--- src/rtl/delta_sigma_pkg.sv ---
// rtl/delta_sigma_pkg.sv - shared FSM state type and width helper for the delta-sigma demodulator
package delta_sigma_pkg;

  // Comb sequencer states: wait for a snapshot, walk the comb stages, publish the sample
  typedef enum logic [1:0] {
    IDLE = 2'd0,
    COMB = 2'd1,
    OUT  = 2'd2
  } ds_demod_state_t;

  // Accumulator width that holds DECIM^ORDER without ambiguity
  function automatic int ds_demod_width(input int order, input int decim_log2);
    return order * decim_log2 + 1;
  endfunction

endpackage

--- src/rtl/delta_sigma_demodulator_if.sv ---
// rtl/delta_sigma_demodulator_if.sv - decoded-sample valid/ready stream between demodulator and consumer
interface delta_sigma_demodulator_if #(
  parameter int W = 13
) ();

  logic [W-1:0] y;
  logic         y_valid;
  logic         y_ready;

  // The demodulator produces samples; the consumer accepts them
  modport master (
    output y,
    output y_valid,
    input  y_ready
  );

  modport slave (
    input  y,
    input  y_valid,
    output y_ready
  );

endinterface

--- src/rtl/cic_integrator_chain.sv ---
// rtl/cic_integrator_chain.sv - pipelined chain of ORDER wrapping integrators running at the bit rate
module cic_integrator_chain #(
  parameter int ORDER = 3,
  parameter int W     = 13
) (
  input  logic         clk,
  input  logic         rst_n,
  input  logic         en,
  input  logic         bit_in,
  output logic [W-1:0] integ_out
);

  logic [W-1:0] integ_q [ORDER];
  logic [W-1:0] integ_d [ORDER];

  // Next integrator values: stage 0 adds the input bit, later stages add the previous stage's old value
  always_comb begin
    for (int k = 0; k < ORDER; k++) begin
      integ_d[k] = integ_q[k];
    end
    integ_d[0] = integ_q[0] + {{(W-1){1'b0}}, bit_in};
    for (int k = 1; k < ORDER; k++) begin
      integ_d[k] = integ_q[k] + integ_q[k-1];
    end
  end

  // Integrators advance only on bit strobes and wrap modulo 2^W
  always_ff @(posedge clk or negedge rst_n) begin
    if (!rst_n) begin
      for (int k = 0; k < ORDER; k++) begin
        integ_q[k] <= '0;
      end
    end else if (en) begin
      for (int k = 0; k < ORDER; k++) begin
        integ_q[k] <= integ_d[k];
      end
    end
  end

  // The top snapshots the last stage as it will be after this edge's update
  assign integ_out = integ_d[ORDER-1];

endmodule

--- src/rtl/delta_sigma_demodulator.sv ---
// rtl/delta_sigma_demodulator.sv - CIC decimating decoder of a 1-bit pulse stream; DS_DEMOD_SIGNED_OUT_EN selects signed output
module delta_sigma_demodulator
  import delta_sigma_pkg::*;
#(
  parameter int ORDER      = 3,
  parameter int DECIM_LOG2 = 4,
  parameter int OUT_BITS   = ds_demod_width(ORDER, DECIM_LOG2)
) (
  input  logic                      clk,
  input  logic                      rst_n,
  input  logic                      en,
  input  logic                      bit_in,
  delta_sigma_demodulator_if.master out,
  output logic                      overrun
);

  localparam int W  = OUT_BITS;
  localparam int SW = (ORDER > 1) ? $clog2(ORDER) : 1;
  localparam logic [SW-1:0] LAST_SUB = SW'(ORDER - 1);
`ifdef DS_DEMOD_SIGNED_OUT_EN
  localparam logic [W-1:0] MID_SCALE = {2'b01, {(W-2){1'b0}}};
`endif

  ds_demod_state_t       state_q;
  ds_demod_state_t       state_d;
  logic [SW-1:0]         sub_q;
  logic [SW-1:0]         sub_d;
  logic [DECIM_LOG2-1:0] phase_q;
  logic [W-1:0]          integ_out;
  logic [W-1:0]          c_q;
  logic [W-1:0]          d_sel;
  logic [W-1:0]          y_load;
  logic [W-1:0]          d_q [ORDER];
  logic                  snap;

  cic_integrator_chain #(
    .ORDER (ORDER),
    .W     (W)
  ) u_integ (
    .clk       (clk),
    .rst_n     (rst_n),
    .en        (en),
    .bit_in    (bit_in),
    .integ_out (integ_out)
  );

  // The last bit of each decimation period triggers a snapshot; the sequencer is always idle by then
  assign snap = en && (phase_q == {DECIM_LOG2{1'b1}}) && (state_q == IDLE);

  // Decimation phase counts bit strobes and wraps naturally at DECIM-1
  always_ff @(posedge clk or negedge rst_n) begin
    if (!rst_n) begin
      phase_q <= '0;
    end else if (en) begin
      phase_q <= phase_q + DECIM_LOG2'(1);
    end
  end

  // Sequencer state register
  always_ff @(posedge clk or negedge rst_n) begin
    if (!rst_n) begin
      state_q <= IDLE;
      sub_q   <= '0;
    end else begin
      state_q <= state_d;
      sub_q   <= sub_d;
    end
  end

  // Sequencer next state: one comb stage per clock, regardless of the bit strobe
  always_comb begin
    state_d = state_q;
    sub_d   = sub_q;
    case (state_q)
      IDLE: begin
        if (snap) begin
          state_d = COMB;
          sub_d   = '0;
        end
      end
      COMB: begin
        if (sub_q == LAST_SUB) begin
          state_d = OUT;
          sub_d   = '0;
        end else begin
          sub_d = sub_q + SW'(1);
        end
      end
      OUT: begin
        state_d = IDLE;
      end
      default: begin
        state_d = IDLE;
        sub_d   = '0;
      end
    endcase
  end

  // Delay register feeding the shared subtractor for the current comb stage
  always_comb begin
    d_sel = '0;
    for (int k = 0; k < ORDER; k++) begin
      if (sub_q == SW'(k)) begin
        d_sel = d_q[k];
      end
    end
  end

  // Comb datapath: snapshot into c, then c <= c - D[s] while D[s] keeps the stage input
  always_ff @(posedge clk or negedge rst_n) begin
    if (!rst_n) begin
      c_q <= '0;
      for (int k = 0; k < ORDER; k++) begin
        d_q[k] <= '0;
      end
    end else if (snap) begin
      c_q <= integ_out;
    end else if (state_q == COMB) begin
      c_q <= c_q - d_sel;
      for (int k = 0; k < ORDER; k++) begin
        if (sub_q == SW'(k)) begin
          d_q[k] <= c_q;
        end
      end
    end
  end

`ifdef DS_DEMOD_SIGNED_OUT_EN
  // Re-centre around mid-scale so 50% density decodes to zero
  assign y_load = c_q - MID_SCALE;
`else
  assign y_load = c_q;
`endif

  // Output holding register: a fresh sample wins over acceptance; unaccepted overwrite is sticky
  always_ff @(posedge clk or negedge rst_n) begin
    if (!rst_n) begin
      out.y       <= '0;
      out.y_valid <= 1'b0;
      overrun     <= 1'b0;
    end else if (state_q == OUT) begin
      out.y       <= y_load;
      out.y_valid <= 1'b1;
      if (out.y_valid && !out.y_ready) begin
        overrun <= 1'b1;
      end
    end else if (out.y_valid && out.y_ready) begin
      out.y_valid <= 1'b0;
    end
  end

endmodule

--- src/flat_wrapper.sv ---
// flat-port wrapper written by rule: the top's interface ports become plain ports
module delta_sigma_demodulator_flat import delta_sigma_pkg::*;
#(
  parameter int ORDER      = 3,
  parameter int DECIM_LOG2 = 4,
  parameter int OUT_BITS   = ds_demod_width(ORDER, DECIM_LOG2)
)
  (clk, rst_n, en, bit_in, overrun, out_y, out_y_valid, out_y_ready);
  delta_sigma_demodulator_if #(.W((13))) out_i ();
  input  logic clk;
  input  logic rst_n;
  input  logic en;
  input  logic bit_in;
  output logic overrun;
  output wire logic [$bits(out_i.y)-1:0] out_y;
  output wire logic [$bits(out_i.y_valid)-1:0] out_y_valid;
  input wire logic [$bits(out_i.y_ready)-1:0] out_y_ready;
  assign out_y = out_i.y;
  assign out_y_valid = out_i.y_valid;
  assign out_i.y_ready = out_y_ready;
  delta_sigma_demodulator #(.ORDER(ORDER), .DECIM_LOG2(DECIM_LOG2), .OUT_BITS(OUT_BITS)) u_core (.clk(clk), .rst_n(rst_n), .en(en), .bit_in(bit_in), .out(out_i), .overrun(overrun));
endmodule
--- config.mk ---
export PLATFORM = asap7
export DESIGN_NAME = delta_sigma_demodulator_flat
export DESIGN_NICKNAME = d
export VERILOG_FILES = /design/src/rtl/delta_sigma_pkg.sv /design/src/rtl/delta_sigma_demodulator_if.sv /design/src/rtl/cic_integrator_chain.sv /design/src/rtl/delta_sigma_demodulator.sv /design/src/flat_wrapper.sv
export SDC_FILE = /design/constraint.sdc
export NUM_CORES = 1
export LEC_CHECK = 0
export BUFFER_PORTS_ARGS = -buffer_cell BUFx2_ASAP7_75t_R
export CORE_UTILIZATION = 45
export CORNER = TC
export DETAILED_ROUTE_END_ITERATION = 10
export GPL_TIMING_DRIVEN = 0
export HOLD_SLACK_MARGIN = 8.0
export PLACE_DENSITY = 0.65
export REMOVE_ABC_BUFFERS = 1
export SLEW_MARGIN = 10
export SYNTH_ARGS = -nofsm -noshare
export SYNTH_HDL_FRONTEND = slang
export SYNTH_HIERARCHICAL = 1
export SYNTH_MINIMUM_KEEP_SIZE = 0
export SYNTH_SLANG_ARGS = --single-unit
--- constraint.sdc ---
# times in ps, capacitances in fF
create_clock -name clk -period 430 [get_ports clk]
set_input_delay 86 -clock clk [delete_from_list [all_inputs] [get_ports clk]]
set_output_delay 86 -clock clk [all_outputs]
set_load 5 [all_outputs]
======== Yosys cells after proc, flatten, opt, wreduce, memory -nomap -nowiden ========
Cells that the tools add are included.
storage, ports and cells
  flip-flop bits (word level) ............. 114
  input bits .............................. 5
  output and inout bits ................... 15
operators by class
  $add $sub $neg .......................... 6
  eq/ne operators ......................... 7
  muxes and demuxes ....................... 13
  bitwise operators ....................... 2
  reductions and logical operators ........ 15
operators with widths
  cell                 number
  $mux 13              5
  $add 13x13->13       2
  $add 13x1->13        1
  $sub 13x13->13       1
  $reduce_and 3->1     3
  $mux 2               4
  $pmux 2 s3           1
  $reduce_and 2->1     3
  $add 4x1->4 const B  1
  $eq 2x1->1 const B   2
  $eq 2x2->1 const B   2
  $eq 4x4->1 const B   1
  $logic_and 1x1->1    4
  $logic_not 2->1      2
  $ne 2x1->1 const B   2
  $pmux 2 s2           1
  $reduce_bool 2->1    2
  $add 2x1->2 const B  1
  $mux 1               2
  $not 1->1            2
  $logic_not 1->1      1

======== Longest topological paths before layout ========
Gate-level depths: netlist of the first run.
  depth after elaboration ................. 7
  gate-level depth with buffers ........... 15
  mapped depth without buffers ............ 13

======== Hierarchy ========
The synthesis of the first run kept the hierarchy.
modules (own cells, without submodules)
  module                   instances  cells each  area each (µm²)  sequential area each (µm²)
  delta_sigma_demodulator  1          460         66.295           28.431
  cic_integrator_chain     1          387         52.313           14.784

======== Worst setup path before layout of the first run ========
Ideal clock, no wire load.
  path kind ............................... register to register
  start ................................... register u_core.sub_q[0]
  end ..................................... register u_core.c_q[10]
  library setup time ...................... 8.7 ps
  arrival ................................. 444.1 ps
  required time ........................... 421.3 ps
  setup slack ............................. -22.8 ps
  cell stages (with the launch flop) ...... 16
  clock period less this slack ............ 452.8 ps
  cells stage by stage .................... DFFASRHQNx1 > BUFx6f > BUFx12f > NAND2x1 > OA211x2 > NOR2x1 > FAx1 > INVx1 > OR4x1 > AO32x1 > MAJx2 > AO21x1 > AOI221x1 > XNOR2x2 > AND3x1 > OR3x1
on the way
  longest elaborated chain between the ends .. 7
  elaborated cells between the ends (all ways) .. 9
  those cells by class .................... 1 x add/sub; 2 x eq/ne; 5 x mux; 1 x reduce/logical
RTL lines
  what                      RTL line                        source
  start: declaration        delta_sigma_demodulator.sv:26   logic [SW-1:0] sub_q;
  start signal: assignment  delta_sigma_demodulator.sv:66   sub_q <= sub_d;
  $logic_not 2->1           delta_sigma_demodulator.sv:103  if (sub_q == SW'(k)) begin
  $mux 13 (2 in series)     delta_sigma_demodulator.sv:103
  $mux 13 *                 delta_sigma_demodulator.sv:103
  $sub 13x13->13 *          delta_sigma_demodulator.sv:119  c_q <= c_q - d_sel;
  $mux 13 *                 delta_sigma_demodulator.sv:118  end else if (state_q == COMB) begin
  $mux 13 *                 delta_sigma_demodulator.sv:116  end else if (snap) begin
  end signal: assignment    delta_sigma_demodulator.sv:117  c_q <= integ_out;
  end signal: assignment    delta_sigma_demodulator.sv:119
  end: declaration          delta_sigma_demodulator.sv:30   logic [W-1:0] c_q;
Every way passes the cells marked *; elsewhere a longest branch is shown, timed or not. The select of a mux whose other input is x is not followed.
A chain may end at the register's enable or synchronous reset.

======== Final worst setup path of the first run ========
  start ................................... register u_core.sub_q[1]
  end ..................................... register u_core.c_q[12]
Same word-level chain as after synthesis.

==> out/metrics.cfg, run 1 <==
[floorplan]
core_um2=258
dieArea_um2=332
die_y_um=18.2
fp-row-count=59
die_w_um=18.2
io_pins=20
start_util=0.460

[routing]
dr.pass1.iters=4
route.m4.wl_um=143
drc_errors=0
first_iter_violations=153
avgViaCountPerCell=7.23
num_vias=7798
wl_m2_um=873
avgRoutedWirePerCell_um=2.06
drt_wl_total_um=2220
dr_wl_m3_um=1180
ant_nets=0

[clock_network]
clkTransAtPathRegs_ps=15
cts-root-buf=BUFx4
cts_buffer_depth=2
ctsHoldBuffers=0
cts_tree=built
clkSinkCount=114
clkLatencyLatePin_ps=84
htree_levels=4
cts_buffers=17

[global_route]
track_usage=0.0829
grt_remaining_overflow=0
grt_max_degree=50
grt_pass1_vias=6952
grt_pass1_wl_um=3510

[layout]
final_util=0.509
drive_above_1_share=0.379
area_growth_pct=10.8
antennaDiodeCount=0
nets=958
stdcell_count=1079

[placement]
portBuffers=19
place_inst=1034
hpwl_um=1530
routabilityCongestion=0.582

[timing]
rsz0062_at_grt=true
clock_skew_ps=5.20
hold_viol=0
fmax_mhz=2140
min_period_over_period=1.09
timing.hold.ws_ps=15.6
tns_ps=-139
drv_slew=0
relSlewSlack=0.246
period_needed_ps=468
finalWorstSetupSlack_ps=-38.1
tightest_slew_ps=241
setup_violations=6

[setup_path]
cp.required_ps=494
reg2reg_from=u_core/sub_q[1]$_DFFE_PN0P_
cp-start-kind=flip-flop
r2r_cells=15
cp_max_fo=4
r2r_slack_ps=-38
arrival_ps=532
worstSetupPathType=reg -> reg
cp-end-kind=flip-flop
reg2reg_to=u_core/c_q[12]$_DFFE_PN0P_

[power]
power_leakage_nw=88.9
power.density_mw_per_mm2=23700
ir_drop_mv=7.27

[synthesis]
synth-seq-cells=114
async_reset_ff_frac=1.00
ys.flop_type=DFFASRHQNx1
ys_seq_area_frac=0.364
ys_top_cells_by_count=DFFASRHQNx1, NAND2x1, OA21x2
syn_inst=847
yosysTopAreaCell=DFFASRHQNx1
syn_avg_cell_area_um2=0.140
synthTopCellsByArea=DFFASRHQNx1, OA21x2, XNOR2x2, NAND2x1, XOR2x2
synth_most_common_cell=DFFASRHQNx1
synth_warnings=34
synth_cell_types=45
netlist.area_leader.share=0.364
syn_area_um2=119

[outcome]
violations=negative setup slack
status=complete, but fails checks

[min_path]
worstHoldPathType=in -> async

[run]
max-cap-violations=0

-- report_power, final --
part,leakage (nW),switching (W),internal [W]
clock,7.54,0.000138,0.000230
sequential,20.7,0.000210,0.000554
combinational,60.7,0.000890,0.00109
-- area by class of cell --
cell class	count	area (um^2)
Sequential cell	114	43.2
Tie cell	114	4.99
Fill cell	1364	127
Tap cell	118	3.44
Clock inverter	6	0.496
Clock buffer	24	4.71
Multi-Input combinational cell	590	67.0
Inverter	75	3.46
Timing Repair Buffer	38	4.07
-- state kept, by name (all words and copies together), names as in the netlist, 2 cells and up --
signal,cells
u_core/d_q,39
u_core/u_integ/integ_q,39
u_core/c_q,13
u_core/out.y,13
u_core/phase_q,4
u_core/state_q,2
u_core/sub_q,2
-- metrics by stage --
step                      worst slack (ps)  cell area, um^2  power (W)
after floorplan                       -101              118    0.00247
after global placement                -166              123    0.00267
after detailed placement              -168              124    0.00269
after CTS                            -39.2              131    0.00310
after global routing                 -50.1              131    0.00323
final                                -38.1              131    0.00311
-- worst max path at each step --
stage	startpoint	to	slack (ps)	cells after the start
2_1_floorplan	u_core/sub_q[0]$_DFFE_PN0P_	u_core/c_q[10]$_DFFE_PN0P_	-101	12
5_1_grt	u_core/sub_q[0]$_DFFE_PN0P_	u_core/c_q[12]$_DFFE_PN0P_	-50	15
4_1_cts	u_core/sub_q[1]$_DFFE_PN0P_	u_core/c_q[12]$_DFFE_PN0P_	-39	15
6_report	u_core/sub_q[1]$_DFFE_PN0P_	u_core/c_q[12]$_DFFE_PN0P_	-38	15
3_3_place_gp	u_core/sub_q[1]$_DFFE_PN0P_	u_core/c_q[12]$_DFFE_PN0P_	-166	13
3_5_place_dp	u_core/sub_q[1]$_DFFE_PN0P_	u_core/c_q[12]$_DFFE_PN0P_	-168	13
-- layout by cell type, fill, tap and decap left out, drive strengths merged, types with 5 or more instances in the layout --
master / n
AND2: 44
OA211: 20
OR2: 25
OAI21: 24
OR4: 14
OA22: 7
AO21: 32
BUF: 62
NAND2: 82
AOI21: 16
AO32: 6
OR5: 9
AO221: 9
OA21: 81
MAJ: 19
NOR2: 18
AND3: 22
XNOR2: 52
AND4: 5
DFFASRHQN: 114
OR3: 38
INV: 81
XOR2: 29
TIEHI: 114
-- cell families after synthesis --
family / count (synthesis) / synth area share
buffers and inverters: 141 / 0.0725
AO/OA/AOI/OAI: 224 / 0.224
other: 2 / 0.000738
flip-flops: 114 / 0.364
AND/OR/NAND/NOR: 263 / 0.203
adder cells (fa/ha/maj): 22 / 0.0262
XOR/XNOR: 81 / 0.110
-- layer usage --
layer,up-vias,part of all wire,global-route usage
M1,2964,-,-
M2,4485,0.39,0.194
M3,314,0.53,0.176
M4,35,0.064,0.0187
M5,0,0.012,0.0134
M6,0,0,0
M7,-,0,0
-- timing repair --
action	CTS	global route
hold endpoints to repair	0	0
endpoints found under the setup margin	23	6
setup buffers	12	3
pin swaps	6	11
gates resized for setup	7	12
gates cloned	0	0
-- worst max-delay path, stage by stage, from the launching register on --
cell         delay, ps
DFFASRHQNx1         64
BUFx3               30
INVx6               11
AND4x1              34
NOR2x1              17
FAx1                34
BUFx3               28
NAND2x1              9
AO211x2             23
AO32x1              34
MAJx2               31
AO21x2              31
AOI21x1             19
OA211x2             33
XNOR2x1             22
OA21x2              22
No activity file was read; power rests on OpenSTA's default activity.
==> inputs of run 2 (changes only) <==
Settings changed: CORE_UTILIZATION 45 to 50, CTS_BUF_LIST set to BUFx8_ASAP7_75t_R, PLACE_DENSITY 0.65 to 0.71.
==> out/metrics.cfg, run 2 (synthesis gave the netlist of run 1 again) <==
[timing]
drv_slew=0
relSlewSlack=0.243
fmax_mhz=2170
finalWorstSetupSlack_ps=-29.8
period_needed_ps=460
rsz0062_at_grt=true
setup_violations=5
min_period_over_period=1.07
hold_viol=0
clock_skew_ps=4.46
tightest_slew_ps=242

[setup_path]
cp_max_fo=5
cp-end-kind=flip-flop
arrival_ps=504
crit_path_cell_trace=BUFx3 -> NAND2x1 -> OA211x2 -> NOR2x2 -> FAx1 -> BUFx3 -> NAND2x1 -> AO211x2 -> AO32x1 -> MAJx2 -> AO21x2 -> AOI221x1 -> XNOR2x2 -> NOR3x1 -> OR3x1
r2r_slack_ps=-30
critPathMaxStageDelay_ps=66
reg2reg_to=u_core/c_q[10]$_DFFE_PN0P_
cp.required_ps=474
reg2reg_from=u_core/sub_q[0]$_DFFE_PN0P_
crit_slowest_cell=DFFASRHQNx1
worstSetupPathType=reg -> reg
cp-start-kind=flip-flop
r2r_cells=15
path_buf_inv=2
cpLargestDelayFamily=compound AO/OA/AOI/OAI gates
cp.depth=15

[layout]
seq_area_um2=43.2
final_util=0.564
nets=966
reg.largest.list=u_core/d_q x39, u_core/u_integ/integ_q x39
area_growth_pct=10.2
drive_above_1_share=0.381
layout_common_cells=DFFASRHQNx1, TIEHIx1, NAND2x1
stdcell_count=1082
fill_cells=1220
multi_input_area_um2=66.9
antennaDiodeCount=0

[clock_network]
clkTransAtPathRegs_ps=15
htree_levels=4
ctsHoldBuffers=0
clkSinkCount=114
clkLatencyLatePin_ps=63
cts_tree=built
cts_buffer_depth=2
cts-root-buf=BUFx8
cts_buffers=17

[routing]
ant_nets=0
route.m4.wl_um=161
wl_m2_um=825
dr.pass1.iters=4
drt_wl_total_um=2200
avgRoutedWirePerCell_um=2.03
drc_errors=0
num_vias=7932
first_iter_violations=136
avgViaCountPerCell=7.33
dr_wl_m3_um=1180
top_layer=M5

[global_route]
track_usage=0.0879
grt_remaining_overflow=0
grt_max_degree=47
grt_pass1_wl_um=3460
grt_pass1_vias=7029

[power]
ir_drop_mv=6.01
power.density_mw_per_mm2=23300
power_leakage_nw=87.4
power.total_w=0.00305

[floorplan]
fp-row-count=56
io_pins=20
dieArea_um2=303
die_w_um=17.4
die_y_um=17.4
core_um2=232
start_util=0.512

[placement]
routabilityCongestion=0.595
portBuffers=19
hpwl_um=1510
place_inst=1028

[outcome]
violations=negative setup slack
status=complete, but fails checks

[run]
max-cap-violations=0

[min_path]
worstHoldPathType=in -> async

-- run 2: changes by cell type in the layout (fill, tap and decap cells not counted), sizes merged --
| cell | delta |
|---|---|
| BUF | +2 |
| INV | +7 |
-- run 2: timing repair --
| action | in CTS | in global routing |
|---|---|---|
| pin swaps | 2 | 7 |
| setup buffers | 14 | 8 |
| setup endpoints to repair | 23 | 7 |
| gates resized for setup | 3 | 10 |
| cloned | 0 | 1 |
| hold endpoints to repair | 0 | 0 |
-- run 2: layout make-up --
cell class | count | area share
Clock buffer | 19 | 0.0254
Tap cell | 112 | 0.0250
Timing Repair inverter | 1 | 0.000669
Timing Repair Buffer | 45 | 0.0360
Inverter | 75 | 0.0262
Tie cell | 114 | 0.0381
Sequential cell | 114 | 0.331
Clock inverter | 12 | 0.00625
Multi-Input combinational cell | 590 | 0.512
-- run 2: power breakdown --
part           switching [W]  internal (W)  total, W
sequential          0.000211      0.000554  0.000765
clock               0.000130      0.000158  0.000288
combinational       0.000896       0.00110   0.00199
-- run 2: worst max path at each step --
stage | from | to | slack, ps
6_report | u_core/sub_q[0]$_DFFE_PN0P_ | u_core/c_q[10]$_DFFE_PN0P_ | -30
5_1_grt | u_core/sub_q[1]$_DFFE_PN0P_ | u_core/c_q[10]$_DFFE_PN0P_ | -42
4_1_cts | u_core/sub_q[1]$_DFFE_PN0P_ | u_core/c_q[12]$_DFFE_PN0P_ | -29
3_5_place_dp | u_core/sub_q[1]$_DFFE_PN0P_ | u_core/c_q[12]$_DFFE_PN0P_ | -171
3_3_place_gp | u_core/sub_q[1]$_DFFE_PN0P_ | u_core/c_q[10]$_DFFE_PN0P_ | -167
2_1_floorplan | u_core/sub_q[0]$_DFFE_PN0P_ | u_core/c_q[10]$_DFFE_PN0P_ | -101
-- run 2: worst reg2reg max path, delay by kind of cell, from the launching register on --
| kind | cells | stage delay [ps] |
|---|---|---|
| AOI/OAI and AO/OA | 5 | 139 |
| xor gates and xnor gates | 1 | 42 |
| DFF | 1 | 66 |
| buffers and inverters | 2 | 59 |
| adders and majority gates | 2 | 64 |
| and+or+nand+nor | 5 | 71 |
-- run 2: layer usage --
layer	up-vias	global-route usage
M4	29	0.0222
M1	2980	-
M6	0	0
M3	374	0.190
M7	-	0
M2	4549	0.199
M5	0	0.0144
-- run 2: metrics by stage --
stage | instance area (um^2) | TNS, ps | hold WS, ps | setup WS [ps]
floorplan | 118 | -558 | 55.1 | -101
global placement | 123 | -1803 | 57.5 | -167
detailed placement | 124 | -1269 | 57.9 | -171
CTS | 130 | -114 | 33.9 | -29.2
global route | 131 | -167 | 32.1 | -42.0
finish | 131 | -106 | 33.0 | -29.8
==> inputs of run 3 (changes only) <==
Settings changed: CTS_BUF_LIST BUFx8_ASAP7_75t_R to unset.
==> out/metrics.cfg, run 3 (synthesis gave the netlist of run 1 again) <==
[layout]
seq_area_um2=43.2
drive_above_1_share=0.384
multi_input_area_um2=66.9
area_growth_pct=11.0
nets=966
fill_cells=1210
stdcell_count=1082
antennaDiodeCount=0
layout_common_cells=DFFASRHQNx1, TIEHIx1, NAND2x1
reg.largest.list=u_core/d_q x39, u_core/u_integ/integ_q x39

[timing]
clock_skew_ps=5.23
tightest_slew_ps=244
finalWorstSetupSlack_ps=-29.4
fmax_mhz=2180
min_period_over_period=1.07
setup_violations=5
timing.hold.ws_ps=12.4
hold_viol=0
relSlewSlack=0.237
tns_ps=-105
period_needed_ps=459
drv_slew=0
rsz0062_at_grt=true

[routing]
dr.pass1.iters=6
avgViaCountPerCell=7.33
drt_wl_total_um=2200
avgRoutedWirePerCell_um=2.04
first_iter_violations=136
num_vias=7929
drc_errors=0
ant_nets=0

[global_route]
use_m3=0.192
grt_use_m2=0.199
grt_pass1_wl_um=3470
track_usage=0.0883
grt-busiest-layer=M2
grt_max_degree=47
grt_remaining_overflow=0
grtUsagem4=0.0233
grt_pass1_vias=7022

[outcome]
violations=negative setup slack
status=complete, but fails checks

[setup_path]
crit_path_cell_trace=BUFx3 -> NAND2x1 -> OA211x2 -> NOR2x2 -> FAx1 -> BUFx3 -> NAND2x1 -> AO211x2 -> AO32x1 -> MAJx2 -> AO21x2 -> AOI221x1 -> XNOR2x2 -> NOR3x1 -> OR3x1
crit_slowest_cell=DFFASRHQNx1
cp.required_ps=494
arrival_ps=523
cp_max_fo=5
cp-start-kind=flip-flop
worstSetupPathType=reg -> reg
cp-end-kind=flip-flop
critPathMaxStageDelay_ps=65

[floorplan]
fp-row-count=56
die_w_um=17.4
core_um2=232
die_y_um=17.4
io_pins=20
start_util=0.512
dieArea_um2=303

[clock_network]
cts_tree=built
clkSinkCount=114
clkTransAtPathRegs_ps=14
cts-root-buf=BUFx4
clkLatencyLatePin_ps=83
cts_buffer_depth=2
cts_buffers=17
htree_levels=4

[power]
power.density_mw_per_mm2=23700
power.total_w=0.00312
ir_drop_mv=6.63
power_leakage_nw=89.2

[min_path]
worstHoldPathType=in -> async

[placement]
hpwl_um=1510
routabilityCongestion=0.595
place_inst=1028
portBuffers=19
preCtsSetupSlack_ps=-171

[run]
max-cap-violations=0

run 3: power by group:
group / switching [W] / leakage (nW) / internal, W / total (W)
Clock: 0.000136 / 7.18 / 0.000218 / 0.000353
Sequential: 0.000212 / 20.7 / 0.000554 / 0.000766
Combinational: 0.000898 / 61.3 / 0.00110 / 0.00200
Total: 0.00125 / 89.2 / 0.00187 / 0.00312
run 3: metal layers:
layer  wire, um  vias to the layer above
M7            0                        -
M1            -                     2980
M5           24                        0
M2          825                     4544
M3         1190                      373
M6            0                        0
M4          164                       32
run 3: critical path, delay by kind of cell, from the launching register on:
kind	cells	cell delay, ps
adders and majority gates	2	64
buffers and inverters	2	59
and+or+nand+nor	5	70
DFF	1	65
AOI/OAI and AO/OA	5	139
xor gates and xnor gates	1	42
run 3: final timing paths:
path / startpoint / endpoint / slack, ps / cells after the start
min reg2reg: u_core/d_q[38]$_DFFE_PN0P_ / u_core/d_q[38]$_DFFE_PN0P_ / 57 / 1
max in group asynchronous: rst_n / u_core/d_q[13]$_DFFE_PN0P_ / 285 / 3
min: rst_n / u_core/d_q[32]$_DFFE_PN0P_ / 12 / 1
max: u_core/sub_q[0]$_DFFE_PN0P_ / u_core/c_q[10]$_DFFE_PN0P_ / -29 / 15
max reg2reg: u_core/sub_q[0]$_DFFE_PN0P_ / u_core/c_q[10]$_DFFE_PN0P_ / -29 / 15
min in group clk: out_y_ready / u_core/out.y_valid$_DFFE_PN0P_ / 31 / 3
run 3: timing repair:
action | in CTS | in global routing
hold buffers | 0 | 0
setup buffers | 14 | 8
resized for setup | 3 | 10
cloned | 0 | 1
pin swaps | 2 | 7
setup endpoints to repair | 23 | 7
run 3: cell type report:
type / instances / share of cell area
Tap cell: 112 / 0.0248
Timing Repair inverter: 1 / 0.000665
Multi-Input combinational cell: 590 / 0.508
Clock inverter: 7 / 0.00421
Sequential cell: 114 / 0.328
Timing Repair Buffer: 45 / 0.0358
Inverter: 75 / 0.0260
Tie cell: 114 / 0.0379
Clock buffer: 24 / 0.0340
run 3: metrics by stage:
stage	util	instance area, um^2
3_5_place_dp	0.535	124
3_3_place_gp	0.530	123
6_report	0.568	132
2_1_floorplan	-	118
4_1_cts	0.563	130
5_1_grt	0.568	132
